$ cat src/rtl/uart_receiver_if.sv
`default_nettype none
//==============================================================================
// uart_receiver_if : serial line plus received-data/status bundle. Rev 1.0
//==============================================================================
interface uart_receiver_if #(
  parameter int DATA_BITS = 8
) ();
  logic                 rx;
  logic [DATA_BITS-1:0] rx_data;
  logic                 recieve_start;
  logic                 recieving;
  logic                 recieve_over;
  logic                 frame_error;

  modport master (
    output rx,
    input  rx_data, recieve_start, recieving, recieve_over, frame_error
  );

  modport slave (
    input  rx,
    output rx_data, recieve_start, recieving, recieve_over, frame_error
  );
endinterface
`default_nettype wire

$ cat src/rtl/uart_receiver.sv
`default_nettype none
//==============================================================================
// uart_receiver : oversampled UART receiver, LSB first, mid-bit sampling. Rev 1.0
//==============================================================================
module uart_receiver #(
  parameter int OVERSAMPLE = 16,
  parameter int DATA_BITS  = 8
) (
  input  wire logic      s_tick,
  input  wire logic      reset,
  uart_receiver_if.slave bus
);
  localparam int CW = (OVERSAMPLE > 1) ? $clog2(OVERSAMPLE) : 1;
  localparam int IW = $clog2(DATA_BITS) + 1;
  localparam logic [CW-1:0] C_CNT_HALF = CW'(OVERSAMPLE / 2 - 1);
  localparam logic [CW-1:0] C_CNT_FULL = CW'(OVERSAMPLE - 1);
  localparam logic [IW-1:0] C_IDX_LAST = IW'(DATA_BITS - 1);

  typedef enum logic [2:0] {
    S_IDLE  = 3'd0,
    S_START = 3'd1,
    S_DATA  = 3'd2,
    S_STOP  = 3'd3,
    S_BREAK = 3'd4
  } state_t;

  state_t               r_state, w_state;
  logic [CW-1:0]        r_cnt, w_cnt;
  logic [IW-1:0]        r_idx, w_idx;
  logic [DATA_BITS-1:0] r_shift, w_shift;
  logic [DATA_BITS-1:0] r_rx_data, w_rx_data;
  logic                 r_start, w_start;
  logic                 r_recv, w_recv;
  logic                 r_over, w_over;
  logic                 r_ferr, w_ferr;
  logic                 r_rx_meta, r_rx_s;

  always_ff @(posedge s_tick) begin
    if (reset) begin
      r_rx_meta <= 1'b1;
      r_rx_s    <= 1'b1;
      r_state   <= S_IDLE;
      r_cnt     <= '0;
      r_idx     <= '0;
      r_shift   <= '0;
      r_rx_data <= '0;
      r_start   <= 1'b0;
      r_recv    <= 1'b0;
      r_over    <= 1'b0;
      r_ferr    <= 1'b0;
    end else begin
      r_rx_meta <= bus.rx;
      r_rx_s    <= r_rx_meta;
      r_state   <= w_state;
      r_cnt     <= w_cnt;
      r_idx     <= w_idx;
      r_shift   <= w_shift;
      r_rx_data <= w_rx_data;
      r_start   <= w_start;
      r_recv    <= w_recv;
      r_over    <= w_over;
      r_ferr    <= w_ferr;
    end
  end

  always_comb begin
    w_state   = r_state;
    w_cnt     = r_cnt;
    w_idx     = r_idx;
    w_shift   = r_shift;
    w_rx_data = r_rx_data;
    w_start   = 1'b0;
    w_ferr    = 1'b0;
    w_recv    = r_recv;
    w_over    = r_over;
    case (r_state)
      S_IDLE: begin
        if (!r_rx_s) begin
          w_state = S_START;
          w_cnt   = '0;
          w_over  = 1'b0;
        end
      end
      S_START: begin
        w_cnt = r_cnt + CW'(1);
        if (r_cnt == C_CNT_HALF) begin
          w_cnt = '0;
          // A line that is high again at mid start bit was only a glitch.
          if (!r_rx_s) begin
            w_start = 1'b1;
            w_recv  = 1'b1;
            w_idx   = '0;
            w_state = S_DATA;
          end else begin
            w_state = S_IDLE;
          end
        end
      end
      S_DATA: begin
        w_cnt = r_cnt + CW'(1);
        if (r_cnt == C_CNT_FULL) begin
          w_cnt   = '0;
          w_shift = {r_rx_s, r_shift[DATA_BITS-1:1]};
          w_idx   = r_idx + IW'(1);
          if (r_idx == C_IDX_LAST) begin
            w_rx_data = w_shift;
            w_recv    = 1'b0;
            w_state   = S_STOP;
          end
        end
      end
      S_STOP: begin
        w_cnt = r_cnt + CW'(1);
        if (r_cnt == C_CNT_FULL) begin
          w_cnt = '0;
          if (r_rx_s) begin
            w_over  = 1'b1;
            w_state = S_IDLE;
          end else begin
            w_ferr  = 1'b1;
            w_state = S_BREAK;
          end
        end
      end
      S_BREAK: begin
        if (r_rx_s) w_state = S_IDLE;
      end
      default: w_state = S_IDLE;
    endcase
  end

  assign bus.rx_data       = r_rx_data;
  assign bus.recieve_start = r_start;
  assign bus.recieving     = r_recv;
  assign bus.recieve_over  = r_over;
  assign bus.frame_error   = r_ferr;
endmodule
`default_nettype wire

$ cat src/flat_wrapper.sv
// flat-port wrapper written by rule: the top's interface ports become plain ports
module uart_receiver_flat 
#(
  parameter int OVERSAMPLE = 16,
  parameter int DATA_BITS  = 8
)
  (s_tick, reset, bus_rx, bus_rx_data, bus_recieve_start, bus_recieving, bus_recieve_over, bus_frame_error);
  uart_receiver_if #(.DATA_BITS(DATA_BITS)) bus_i ();
  input  wire logic s_tick;
  input  wire logic reset;
  input wire logic [$bits(bus_i.rx)-1:0] bus_rx;
  output wire logic [$bits(bus_i.rx_data)-1:0] bus_rx_data;
  output wire logic [$bits(bus_i.recieve_start)-1:0] bus_recieve_start;
  output wire logic [$bits(bus_i.recieving)-1:0] bus_recieving;
  output wire logic [$bits(bus_i.recieve_over)-1:0] bus_recieve_over;
  output wire logic [$bits(bus_i.frame_error)-1:0] bus_frame_error;
  assign bus_i.rx = bus_rx;
  assign bus_rx_data = bus_i.rx_data;
  assign bus_recieve_start = bus_i.recieve_start;
  assign bus_recieving = bus_i.recieving;
  assign bus_recieve_over = bus_i.recieve_over;
  assign bus_frame_error = bus_i.frame_error;
  uart_receiver #(.OVERSAMPLE(OVERSAMPLE), .DATA_BITS(DATA_BITS)) u_core (.s_tick(s_tick), .reset(reset), .bus(bus_i));
endmodule
$ cat config.mk
export PLATFORM = asap7
export DESIGN_NAME = uart_receiver_flat
export DESIGN_NICKNAME = d
export VERILOG_FILES = /design/src/rtl/uart_receiver_if.sv /design/src/rtl/uart_receiver.sv /design/src/flat_wrapper.sv
export SDC_FILE = /design/constraint.sdc
export NUM_CORES = 1
export LEC_CHECK = 0
export BUFFER_PORTS_ARGS = -buffer_cell BUFx2_ASAP7_75t_R
export CORE_UTILIZATION = 40
export CORNER = BC
export CTS_BUF_LIST = BUFx2_ASAP7_75t_R BUFx4_ASAP7_75t_R BUFx8_ASAP7_75t_R
export CTS_CLUSTER_SIZE = 14
export DETAILED_ROUTE_END_ITERATION = 16
export PLACE_DENSITY = 0.66
export SLEW_MARGIN = 20
export SYNTH_ARGS = -nofsm -noshare
export SYNTH_HDL_FRONTEND = slang
export SYNTH_SLANG_ARGS = --single-unit
$ cat constraint.sdc
# times in ps, capacitances in fF
create_clock -name s_tick -period 160 [get_ports s_tick]
set_input_delay 32 -clock s_tick [delete_from_list [all_inputs] [get_ports s_tick]]
set_output_delay 32 -clock s_tick [all_outputs]
set_load 1 [all_outputs]
---- Word-level counts from Yosys, hierarchy flattened ----
Cells that the tools add are included.
word-level totals
  register bits ........................... 33
operators by class
  add/subtract/negate cells ............... 2
  eq/ne operators ......................... 15
  muxes and demuxes ....................... 26
  bitwise gates (word level) .............. 4
  reductions and logical operators ........ 14
operators with widths
  kind                   number
  $mux W3                7
  $mux W4                5
  $pmux W3 S5            1
  $ne A2 B1 Y1 const B   6
  $pmux W4 S3            1
  $add A4 B1 Y4 const B  2
  $eq A4 B3 Y1 const B   2
  $mux W1                8
  $pmux W4 S2            1
  $reduce_and A4 Y1      2
  $eq A3 B2 Y1 const B   2
  $reduce_and A6 Y1      1
  $reduce_or A3 Y1       2
  $reduce_and A5 Y1      1
  $eq A4 B4 Y1 const B   1
  $ne A2 B2 Y1 const B   2
  $not A1 Y1             4
  $pmux W1 S2            2
  $reduce_and A2 Y1      2
  $reduce_bool A2 Y1     2
  $eq A3 B1 Y1 const B   1
  $eq A3 B3 Y1 const B   1
  $logic_not A3 Y1       1
  $reduce_and A3 Y1      1
  other kinds (3)        3

---- Longest topological paths before layout ----
Gate-level depths: netlist of run 1.
  depth in word-level cells ............... 4
  mapped depth ............................ 7

---- Worst setup path after synthesis of run 1 ----
Ideal clock, no wire load.
  path kind ............................... register -> register
  start point ............................. register u_core.r_cnt[1]
  end point ............................... register u_core.r_rx_data[5] (netlist: u_core.bus.rx_data[5])
  library setup time ...................... 10.1 ps
  arrival ................................. 168.2 ps
  data required time ...................... 149.9 ps
  setup slack ............................. -18.3 ps
  stages on the path, launching flop included .. 7
  buffers on the path ..................... 1
  clock period less this slack ............ 178.3 ps
  path through ............................ DFFHQNx1 -> NOR3x2 -> AND5x2 -> AND2x4 -> BUFx12f -> NAND2x1 -> OA211x2
between the ends
  longest elaborated chain between the ends .. 2
RTL lines
  item                         RTL line              RTL
  from (decl)                  uart_receiver.sv:28   logic [CW-1:0] r_cnt, w_cnt;
  from (signal assigned)       uart_receiver.sv:55   r_cnt <= w_cnt;
  $eq A4 B4 Y1                 uart_receiver.sv:101  if (r_cnt == C_CNT_FULL) begin
  $reduce_and A3 Y1 (no line)  n/a
  to (signal assigned)         uart_receiver.sv:58   r_rx_data <= w_rx_data;
  to (decl)                    uart_receiver.sv:31   logic [DATA_BITS-1:0] r_rx_data, w_rx_data;
No other way between the ends.
A chain may end at the register's enable or synchronous reset.

---- Worst setup path after layout of run 1 ----
  start point ............................. register u_core.r_cnt[0]
  end point ............................... register u_core.r_state[0]
between the ends
  longest elaborated chain between the ends .. 3
  elaborated cells between the ends (all ways) .. 6
  those cells by class .................... eq/ne (5); reduce/logical (1)
RTL lines
  item                                          RTL line                                                         RTL
  $eq A4 B4 Y1 or $eq A4 B3 Y1 (tied branches)  uart_receiver.sv:101, uart_receiver.sv:114, uart_receiver.sv:86
  $ne A2 B1 Y1 (no line)                        n/a
  $reduce_and A6 Y1 (no line) *                 n/a
  to (signal assigned)                          uart_receiver.sv:54                                              r_state <= w_state;
  to (decl)                                     uart_receiver.sv:27                                              state_t r_state, w_state;
Mark *: on every way between the ends. The rest lies on a longest branch, timed or not.

==> results by group, run 1 <==
Synth
  – Post-synth net total: 175
  – Netlist area before placement: 22.75 um^2
  – Sequential fraction of the synthesis area: 0.4103
  – Unique cell type count in the Yosys netlist: 33
  – Post-Syn Area per Cell: 0.1322 um^2
  – Yosys warns: 1
  – Post-Syn Instances: 172
  – #FFs+latches synth: 32

Power
  – Power per cell area: 25050 nW/um^2
  – Lkg Pwr: 20.22 nW
  – NetSw: 0.2202 mW
  – Comb pwr share: 0.268
  – Sw frac: 0.3133
  – Sequential power share: 0.474
  – Worst-case vdd ir drop: 4485 uV
  – Clock power frac: 0.258
  – Internal: 0.4825 mW

Placement
  – Area post-placement: 26.62 um^2
  – Pre-CTS setup slack: -14.24 ps
  – DP HPWL: 274.8 um
  – Routability congestion estimate: 0.5078
  – PortBufs: 14

Clocking
  – Max clock buf depth: 2
  – Root Buffer: BUFx2
  – Clock sinks: 32
  – Clock transition at the registers of the reported paths: 22 ps
  – # hold bufs at CTS: 0
  – Skew-Pair Late Insertion Delay: 37 ps
  – H-tree depth: 2
  – TritonCTS clock tree: done
  – Num CTS Buffers: 5

Worst setup path
  – Worst path slowest cell: DFFHQNx2
  – Worst-path cell chain: OR4x1 -> AND4x1 -> AOI211x1 -> AND5x1 -> AO21x1
  – CP max FO: 3
  – Crit path capture type: register
  – Setup CP Type: register to register
  – CP Data Arrival Time: 199 ps
  – Sum of buffers and inverters on the critical path: 0
  – Critical Path RT: 190 ps
  – Cell family with most CP delay: simple AND/OR/NAND/NOR gates
  – Setup crit start kind: register
  – Worst path max stage delay: 52 ps

STA
  – Setup Skew: 2.930 ps
  – Finish-stage setup viols: 9
  – Hold Vio Cnt, Final: 0
  – Fin crit share: 1.059
  – Worst Tran Pin Value: 46.05 ps
  – Slew Limit Fails: 0
  – RSZ-0062 raised after global routing: yes
  – Final min period: 169.4 ps
  – Max transition margin: 0.8561
  – Fmax: 5902 MHz
  – Final Worst Setup Slack: -9.437 ps

Routing
  – WL per Instance: 1.429 um
  – WL M4: 25 um
  – DRC Markers: 0
  – M2 WL: 153 um
  – DR iter-0 viols: 32
  – First-pass iteration count of the detailed router: 2
  – Final ANT Viol Nets: 0
  – Vias/cell: 5.929
  – Vias: 1589
  – DR WL M3: 194 um
  – Drt total wl: 383 um

Run status
  – Failing checks: negative setup slack
  – Status: finished with violations

Floorplanning
  – Die area: 91.01 um^2
  – Initial core utilization: 0.4157
  – Site Rows: 27
  – Num ports: 15
  – Core Area: 54.72 um^2
  – Die Ht: 9.540 um
  – Die X: 9.540 um

Final layout
  – Util after Layout: 0.5127
  – Fill cell count: 288
  – Share of layout cells above drive strength 1: 0.4439
  – Nets: 216
  – Area growth syn-to-layout: 23.33%
  – Post-route cell area: 28.05 um^2
  – Diode count: 0

Global routing
  – Global-route wire length before repair: 645 um
  – Total GRT Usage: 0.05503
  – Number of global-route vias before repair: 1509
  – Total gr overflow: 0
  – Largest net degree at the start of global routing: 18

Hold path
  – Min-delay worst type: input port to register

Flow run
  – Max Cap Viol: 0
## layout by cell type (no fill, tap or decap), drive strengths merged
master / Yosys / routed
BUF: 9 / 48
INV: 32 / 34
DFFHQN: 32 / 32
NAND2: 19 / 19
OA211: 16 / 16
NOR2: 7 / 7
AO21: 7 / 7
OA21: 6 / 6
AOI21: 5 / 5
OR3: 5 / 5
AND3: 5 / 5
AND2: 4 / 5
AND4: 4 / 4
OR2: 4 / 4
OR4: 3 / 3
AOI211: 3 / 3
AO32: 2 / 2
AO31: 2 / 2
AND5: 2 / 2
NOR3: 1 / 1
AO211: 1 / 1
NAND3: 1 / 1
OAI22: 1 / 1
OAI21: 1 / 1
## cell type report
| class | instances | area [um^2] | share of cell area |
|---|---|---|---|
| Clock buffer | 6 | 0.5395 | 0.01923 |
| Clock inverter | 2 | 0.1166 | 0.004158 |
| Inverter | 32 | 1.458 | 0.05198 |
| Multi-Input combinational cell | 100 | 11.24 | 0.4007 |
| Sequential cell | 32 | 9.375 | 0.3342 |
| Tap cell | 54 | 1.575 | 0.05613 |
| Timing Repair Buffer | 42 | 3.747 | 0.1336 |
## registers in the layout, indices dropped and copies added (netlist names)
| name | count |
|---|---|
| u_core.bus.frame_error | 1 |
| u_core.bus.recieve_over | 1 |
| u_core.bus.recieve_start | 1 |
| u_core.bus.recieving | 1 |
| u_core.bus.rx_data | 8 |
| u_core.r_cnt | 4 |
| u_core.r_idx | 4 |
| u_core.r_rx_meta | 1 |
| u_core.r_rx_s | 1 |
| u_core.r_shift | 7 |
| u_core.r_state | 3 |
## repair_timing
action                                  CTS  global route
setup buffers                             4             1
resized for setup                         0             4
gates cloned                              0             2
endpoints found under the hold margin     0             0
pin swaps                                14             6
endpoints found under the setup margin   19            19
## power by group through the flow
stage	sequential [mW]	clock, mW	combinational, mW
after floorplan	0.341	0	0.157
after global placement	0.345	0	0.169
after detailed placement	0.345	0	0.172
after CTS	0.332	0.183	0.187
after global routing	0.334	0.191	0.196
final	0.333	0.181	0.188
## worst register-to-register path, stage delays in order, from the launching register on
cell	delay, ps
DFFHQNx2	52
OR4x1	35
AND4x1	16
AOI211x1	17
AND5x1	31
AO21x1	12
## stage by stage
| stage | instances | total power, mW | hold WS (ps) | setup TNS, ps |
|---|---|---|---|---|
| 2_1_floorplan | 172 | 0.4975 | 30.38 | -111.6 |
| 3_3_place_gp | 253 | 0.5140 | 30.50 | -90.86 |
| 3_5_place_dp | 253 | 0.5175 | 30.92 | -123.4 |
| 4_1_cts | 265 | 0.7027 | 5.693 | -52.46 |
| 5_1_grt | 268 | 0.7205 | 4.828 | -96.16 |
| 6_report | 268 | 0.7027 | 6.658 | -47.13 |
## cell usage after synthesis, drive strengths merged
cell type	number	area share
OR4	3	0.013
AO31	2	0.021
DFFHQN	32	0.41
INV	32	0.062
AO211	1	0.010
BUF	9	0.045
OR3	5	0.020
OR2	4	0.015
AO21	7	0.028
NAND3	1	0.0071
AO32	2	0.010
OA211	16	0.082
AND2	4	0.021
OA21	6	0.027
OAI21	1	0.0051
AOI211	3	0.023
AND5	2	0.018
AND4	4	0.018
NAND2	19	0.073
OAI22	1	0.0064
AOI21	5	0.026
NOR3	1	0.013
AND3	5	0.020
NOR2	7	0.027
## kinds of logic (layout without fill, tap and decap cells)
family | after synthesis | count (layout) | share of synthesized area
and+or+nand+nor | 55 | 56 | 0.2449
AOI/OAI and AO/OA | 44 | 44 | 0.2378
buffers and inverters | 41 | 82 | 0.1071
DFF | 32 | 32 | 0.4103
## final timing paths
kind	from	to	slack, ps	depth (start not counted)
worst max-delay path	u_core.r_cnt[0]	u_core.r_state[0]	-9	5
worst min-delay path	bus_rx	u_core.r_rx_meta	7	2
worst max register to register	u_core.r_cnt[0]	u_core.r_state[0]	-9	5
worst min register to register	u_core.r_rx_meta	u_core.r_rx_s	31	1
## layer usage
layer	up-vias	share of wire	track usage
M1	659	-	-
M7	-	0	0
M5	0	0.023	0.01727
M2	856	0.40	0.1122
M6	0	0	0
M4	13	0.065	0.02297
M3	61	0.51	0.1143
Note: power is estimated with default switching activity, not from simulation.
==> run 2: changes to the inputs <==
--- a/config.mk
+++ b/config.mk
@@ -16,3 +16,4 @@
 export SYNTH_ARGS = -nofsm -noshare
 export SYNTH_HDL_FRONTEND = slang
 export SYNTH_SLANG_ARGS = --single-unit
+export TNS_END_PERCENT = 30
==> results by group, run 2 (synthesis results as in run 1) <==
Run status
  – Status: finished with violations
  – Failing checks: negative setup slack

Final layout
  – Post-route cell area: 27.44 um^2
  – Util after Layout: 0.5015
  – Most frequent cells in the layout: INVx1 (29), DFFHQNx1 (28), NAND2x1 (19), BUFx2 (19), BUFx3 (19)
  – Area growth syn-to-layout: 20.64%
  – Nets: 209
  – Share of layout cells above drive strength 1: 0.4348
  – Footprint of the multi-input gates: 11.11 um^2
  – Diode count: 0
  – Most common cell after layout, fill and taps aside: INVx1
  – Max reg flops: 8
  – Register Area: 9.390 um^2
  – Fill cell count: 282

Placement
  – DP HPWL: 262.9 um
  – Area post-placement: 26.48 um^2
  – Routability congestion estimate: 0.5117
  – PortBufs: 14
  – Pre-CTS setup slack: -15.82 ps

Power
  – Sw frac: 0.3028
  – Sequential power share: 0.463
  – Lkg Pwr: 19.24 nW
  – Power per cell area: 26240 nW/um^2
  – Internal: 0.5020 mW
  – Comb pwr share: 0.247
  – Clock power frac: 0.290
  – NetSw: 0.2180 mW
  – Worst-case vdd ir drop: 5555 uV

Clocking
  – Root Buffer: BUFx2
  – Skew-Pair Late Insertion Delay: 38 ps
  – H-tree depth: 2
  – # hold bufs at CTS: 0
  – TritonCTS clock tree: done
  – Num CTS Buffers: 5
  – Clock transition at the registers of the reported paths: 22 ps
  – Clock sinks: 32
  – Max clock buf depth: 2

STA
  – Hold Vio Cnt, Final: 0
  – Worst Tran Pin Value: 56.95 ps
  – Slew Limit Fails: 0
  – Fin crit share: 1.067
  – Max transition margin: 0.8220
  – Fmax: 5858 MHz
  – Setup Skew: 3.212 ps
  – Finish-stage setup viols: 11
  – RSZ-0062 raised after global routing: yes
  – Final Worst Setup Slack: -10.69 ps
  – Final min period: 170.7 ps

Worst setup path
  – Worst r2r src: u_core.r_cnt[0]
  – R2r endpoint: u_core.r_idx[2]
  – Reg2Reg Depth: 5
  – Crit path capture type: register
  – Internal reg-to-reg setup slack: -11 ps
  – Critical Path RT: 189 ps
  – Setup crit start kind: register
  – CP Data Arrival Time: 199 ps
  – CP max FO: 7
  – Setup CP Type: register to register

Routing
  – DR iter-0 viols: 38
  – DRC Markers: 0
  – Vias/cell: 5.755
  – Vias: 1502
  – WL per Instance: 1.379 um
  – First-pass iteration count of the detailed router: 2
  – Final ANT Viol Nets: 0
  – Drt total wl: 360 um

Hold path
  – Hold_sp: bus_rx
  – Min-delay worst type: input port to register
  – Hold Path Depth: 2
  – Min-Delay Endpoint: u_core.r_rx_meta

Floorplanning
  – Num ports: 15
  – Initial core utilization: 0.4157
  – Die Ht: 9.540 um
  – Die X: 9.540 um
  – Site Rows: 27
  – Core Area: 54.72 um^2
  – Die area: 91.01 um^2

Global routing
  – Total gr overflow: 0
  – Number of global-route vias before repair: 1482
  – Largest net degree at the start of global routing: 16
  – Total GRT Usage: 0.05427
  – Global-route wire length before repair: 623 um

Flow run
  – Max Cap Viol: 0
## run 2: cell count changes in the layout (fill, tap and decap cells not counted), sizes merged
cell and delta:
AND2 -1, INV -1, BUF -5
## run 2: final cells by class
type	instances	share of cell area
Tap cell	54	0.05739
Multi-Input combinational cell	99	0.4049
Inverter	32	0.05313
Clock buffer	7	0.02604
Sequential cell	32	0.3422
Clock inverter	1	0.002657
Timing Repair Buffer	36	0.1137
## run 2: per-stage QoR
stage / total power, mW / hold WS (ps) / cells / setup TNS (ps)
after detailed placement: 0.5179 / 30.89 / 252 / -159.0
final: 0.7201 / 6.074 / 261 / -66.74
after CTS: 0.7239 / 4.990 / 261 / -59.89
after global placement: 0.5146 / 31.04 / 252 / -113.4
after global routing: 0.7401 / 3.399 / 261 / -113.7
after floorplan: 0.4970 / 30.38 / 172 / -114.5
## run 2: metal layers
layer	global-route usage	wire, um	vias to the layer above
M3	0.1133	186	47
M2	0.1073	141	794
M1	-	-	645
M6	0	0	0
M5	0.02063	9	0
M7	0	0	-
M4	0.02251	23	16
## run 2: repair_timing
item                                   CTS  global route
setup endpoints to repair               19            19
gates cloned                             0             0
pin swaps                               13             7
gates resized for setup                  4             1
endpoints found under the hold margin    0             0
setup buffers                            1             0
## run 2: how the worst max path moves through the flow
| stage | from | to | slack [ps] | cells past startpoint |
|---|---|---|---|---|
| 2_1_floorplan | u_core.r_cnt[0] | u_core.bus.rx_data[5] | -12 | 7 |
| 3_3_place_gp | u_core.r_cnt[0] | u_core.bus.recieving | -13 | 5 |
| 3_5_place_dp | u_core.r_cnt[2] | u_core.bus.recieving | -16 | 5 |
| 4_1_cts | u_core.r_cnt[0] | u_core.r_idx[2] | -10 | 5 |
| 5_1_grt | u_core.r_cnt[0] | u_core.r_idx[2] | -14 | 5 |
| 6_report | u_core.r_cnt[0] | u_core.r_idx[2] | -11 | 5 |
## run 2: power by group through the flow
stage	clock network [mW]	logic, mW	registers [mW]
after floorplan	0	0.156	0.341
after global placement	0	0.169	0.345
after detailed placement	0	0.173	0.345
after CTS	0.213	0.178	0.333
after global routing	0.222	0.184	0.334
final	0.208	0.178	0.333
## run 2: critical path: stages (launching register included)
cell      delay [ps]
DFFHQNx2          52
OR4x1             35
BUFx3             17
OR2x6             20
OR4x1             28
AOI21x1            9
==> run 3: changes to the inputs <==
--- a/config.mk
+++ b/config.mk
@@ -12,6 +12,7 @@
 export CTS_CLUSTER_SIZE = 14
 export DETAILED_ROUTE_END_ITERATION = 16
 export PLACE_DENSITY = 0.66
+export SETUP_SLACK_MARGIN = 30.0
 export SLEW_MARGIN = 20
 export SYNTH_ARGS = -nofsm -noshare
 export SYNTH_HDL_FRONTEND = slang
==> results by group, run 3 (synthesis results as in run 1) <==
Worst setup path
  – Critical Path RT: 188 ps
  – Setup CP Type: register to register
  – Worst-path cell chain: OR4x1 -> BUFx3 -> OR2x6 -> OR4x1 -> AOI21x1
  – Most frequent CP cell: OR4x1
  – Worst path slowest cell: DFFHQNx2
  – CP max FO: 7
  – CP Data Arrival Time: 198 ps
  – Worst path max stage delay: 53 ps
  – Setup crit start kind: register
  – Crit path capture type: register

Global routing
  – Global-route wire length before repair: 650 um
  – Largest net degree at the start of global routing: 16
  – Total GRT Usage: 0.05735
  – Number of global-route vias before repair: 1530
  – Total gr overflow: 0

Routing
  – WL per Instance: 1.451 um
  – Final ANT Viol Nets: 0
  – DRC Markers: 0
  – DR iter-0 viols: 55
  – Vias: 1567
  – Drt total wl: 383 um
  – First-pass iteration count of the detailed router: 2
  – Vias/cell: 5.936

STA
  – RSZ-0062 raised after global routing: yes
  – Slew Limit Fails: 0
  – Setup_tns: -157.6 ps
  – Fmax: 5860 MHz
  – Hold Vio Cnt, Final: 0
  – Fin crit share: 1.067
  – Hold WS: 5.190 ps
  – Max transition margin: 0.8875
  – Finish-stage setup viols: 23
  – Final Worst Setup Slack: -10.65 ps
  – Final min period: 170.7 ps
  – Setup Skew: 3.095 ps
  – Worst Tran Pin Value: 35.99 ps

Final layout
  – Share of layout cells above drive strength 1: 0.4381
  – Most common cell after layout, fill and taps aside: BUFx3
  – Util after Layout: 0.5068
  – Most frequent cells in the layout: BUFx3 (31), INVx1 (29), DFFHQNx1 (29)
  – Diode count: 0
  – Max reg flops: 8
  – Area growth syn-to-layout: 21.92%
  – Nets: 212

Floorplanning
  – Die Ht: 9.540 um
  – Num ports: 15
  – Site Rows: 27
  – Initial core utilization: 0.4157
  – Die X: 9.540 um
  – Core Area: 54.72 um^2
  – Die area: 91.01 um^2

Clocking
  – # hold bufs at CTS: 0
  – Max clock buf depth: 2
  – Num CTS Buffers: 5
  – Clock sinks: 32
  – TritonCTS clock tree: done
  – Skew-Pair Late Insertion Delay: 38 ps
  – H-tree depth: 2
  – Root Buffer: BUFx2
  – Clock transition at the registers of the reported paths: 23 ps

Placement
  – Routability congestion estimate: 0.5057
  – Pre-CTS setup slack: -14.58 ps
  – PortBufs: 14
  – DP HPWL: 273 um

Power
  – NetSw: 0.2169 mW
  – Worst-case vdd ir drop: 4227 uV
  – Clock power frac: 0.241
  – Comb pwr share: 0.265
  – Internal: 0.4567 mW
  – Lkg Pwr: 19.94 nW
  – Power per cell area: 24290 nW/um^2
  – Sequential power share: 0.495
  – Sw frac: 0.3220

Hold path
  – Min-delay worst type: input port to register

Run status
  – Status: finished with violations
  – Failing checks: negative setup slack

Flow run
  – Max Cap Viol: 0
run 3: cell types whose count changed in the layout (fill, tap and decap cells not counted):
cell,before,now
BUFx3,19,31
INVx2,2,3
BUFx6f,3,5
BUFx2,19,8
DFFHQNx2,4,3
DFFHQNx1,28,29
AND2x2,2,3
AND2x6,1,0
BUFx8,2,0
AND2x4,1,2
run 3: what timing repair did:
action | in CTS | in global routing
setup buffers | 3 | 0
pin swaps | 13 | 7
setup endpoints to repair | 40 | 42
gates cloned | 1 | 0
resized for setup | 13 | 6
run 3: through the flow:
| stage | power, mW | cells | instance area [um^2] |
|---|---|---|---|
| 6_report | 0.6736 | 264 | 27.73 |
| 5_1_grt | 0.6946 | 264 | 27.73 |
| 4_1_cts | 0.6749 | 264 | 27.61 |
| 3_5_place_dp | 0.5173 | 252 | 26.48 |
| 3_3_place_gp | 0.5153 | 252 | 26.48 |
| 2_1_floorplan | 0.4970 | 172 | 22.95 |
run 3: final timing paths:
path                                  startpoint          endpoint  slack, ps  cells past startpoint
worst max-delay path             u_core.r_cnt[0]   u_core.r_idx[2]        -11                      5
worst min-delay path                      bus_rx  u_core.r_rx_meta          5                      2
worst max register to register   u_core.r_cnt[0]   u_core.r_idx[2]        -11                      5
worst min register to register  u_core.r_rx_meta     u_core.r_rx_s         31                      1
run 3: critical path: cells and delay by family, from the launching register on:
family                 cells  cell delay [ps]
and+or+nand+nor            3               82
DFF                        1               53
buffers and inverters      1               17
AOI/OAI and AO/OA          1                8
run 3: power by group through the flow:
stage | Sequential, mW | Combinational, mW | Clock, mW
floorplan | 0.341 | 0.156 | 0
global placement | 0.345 | 0.171 | 0
detailed placement | 0.345 | 0.172 | 0
CTS | 0.332 | 0.177 | 0.166
global route | 0.334 | 0.186 | 0.175
finish | 0.333 | 0.178 | 0.162
run 3: final cells by class:
| class | count | area [um^2] |
|---|---|---|
| clock buffers | 6 | 0.4374 |
| clock inverters | 2 | 0.1312 |
| fillers | 287 | 26.99 |
| inverters | 32 | 1.458 |
| multi-input cells | 100 | 11.17 |
| flip-flops and latches | 32 | 9.375 |
| well taps | 54 | 1.575 |
| repair buffers | 38 | 3.587 |
run 3: per-layer routing:
metal / wire [um] / up-vias / track usage
M7: 0 / - / 0
M3: 197 / 60 / 0.1182
M1: - / 651 / -
M5: 14 / 0 / 0.02639
M6: 0 / 0 / 0
M4: 27 / 14 / 0.02297
M2: 144 / 842 / 0.1119
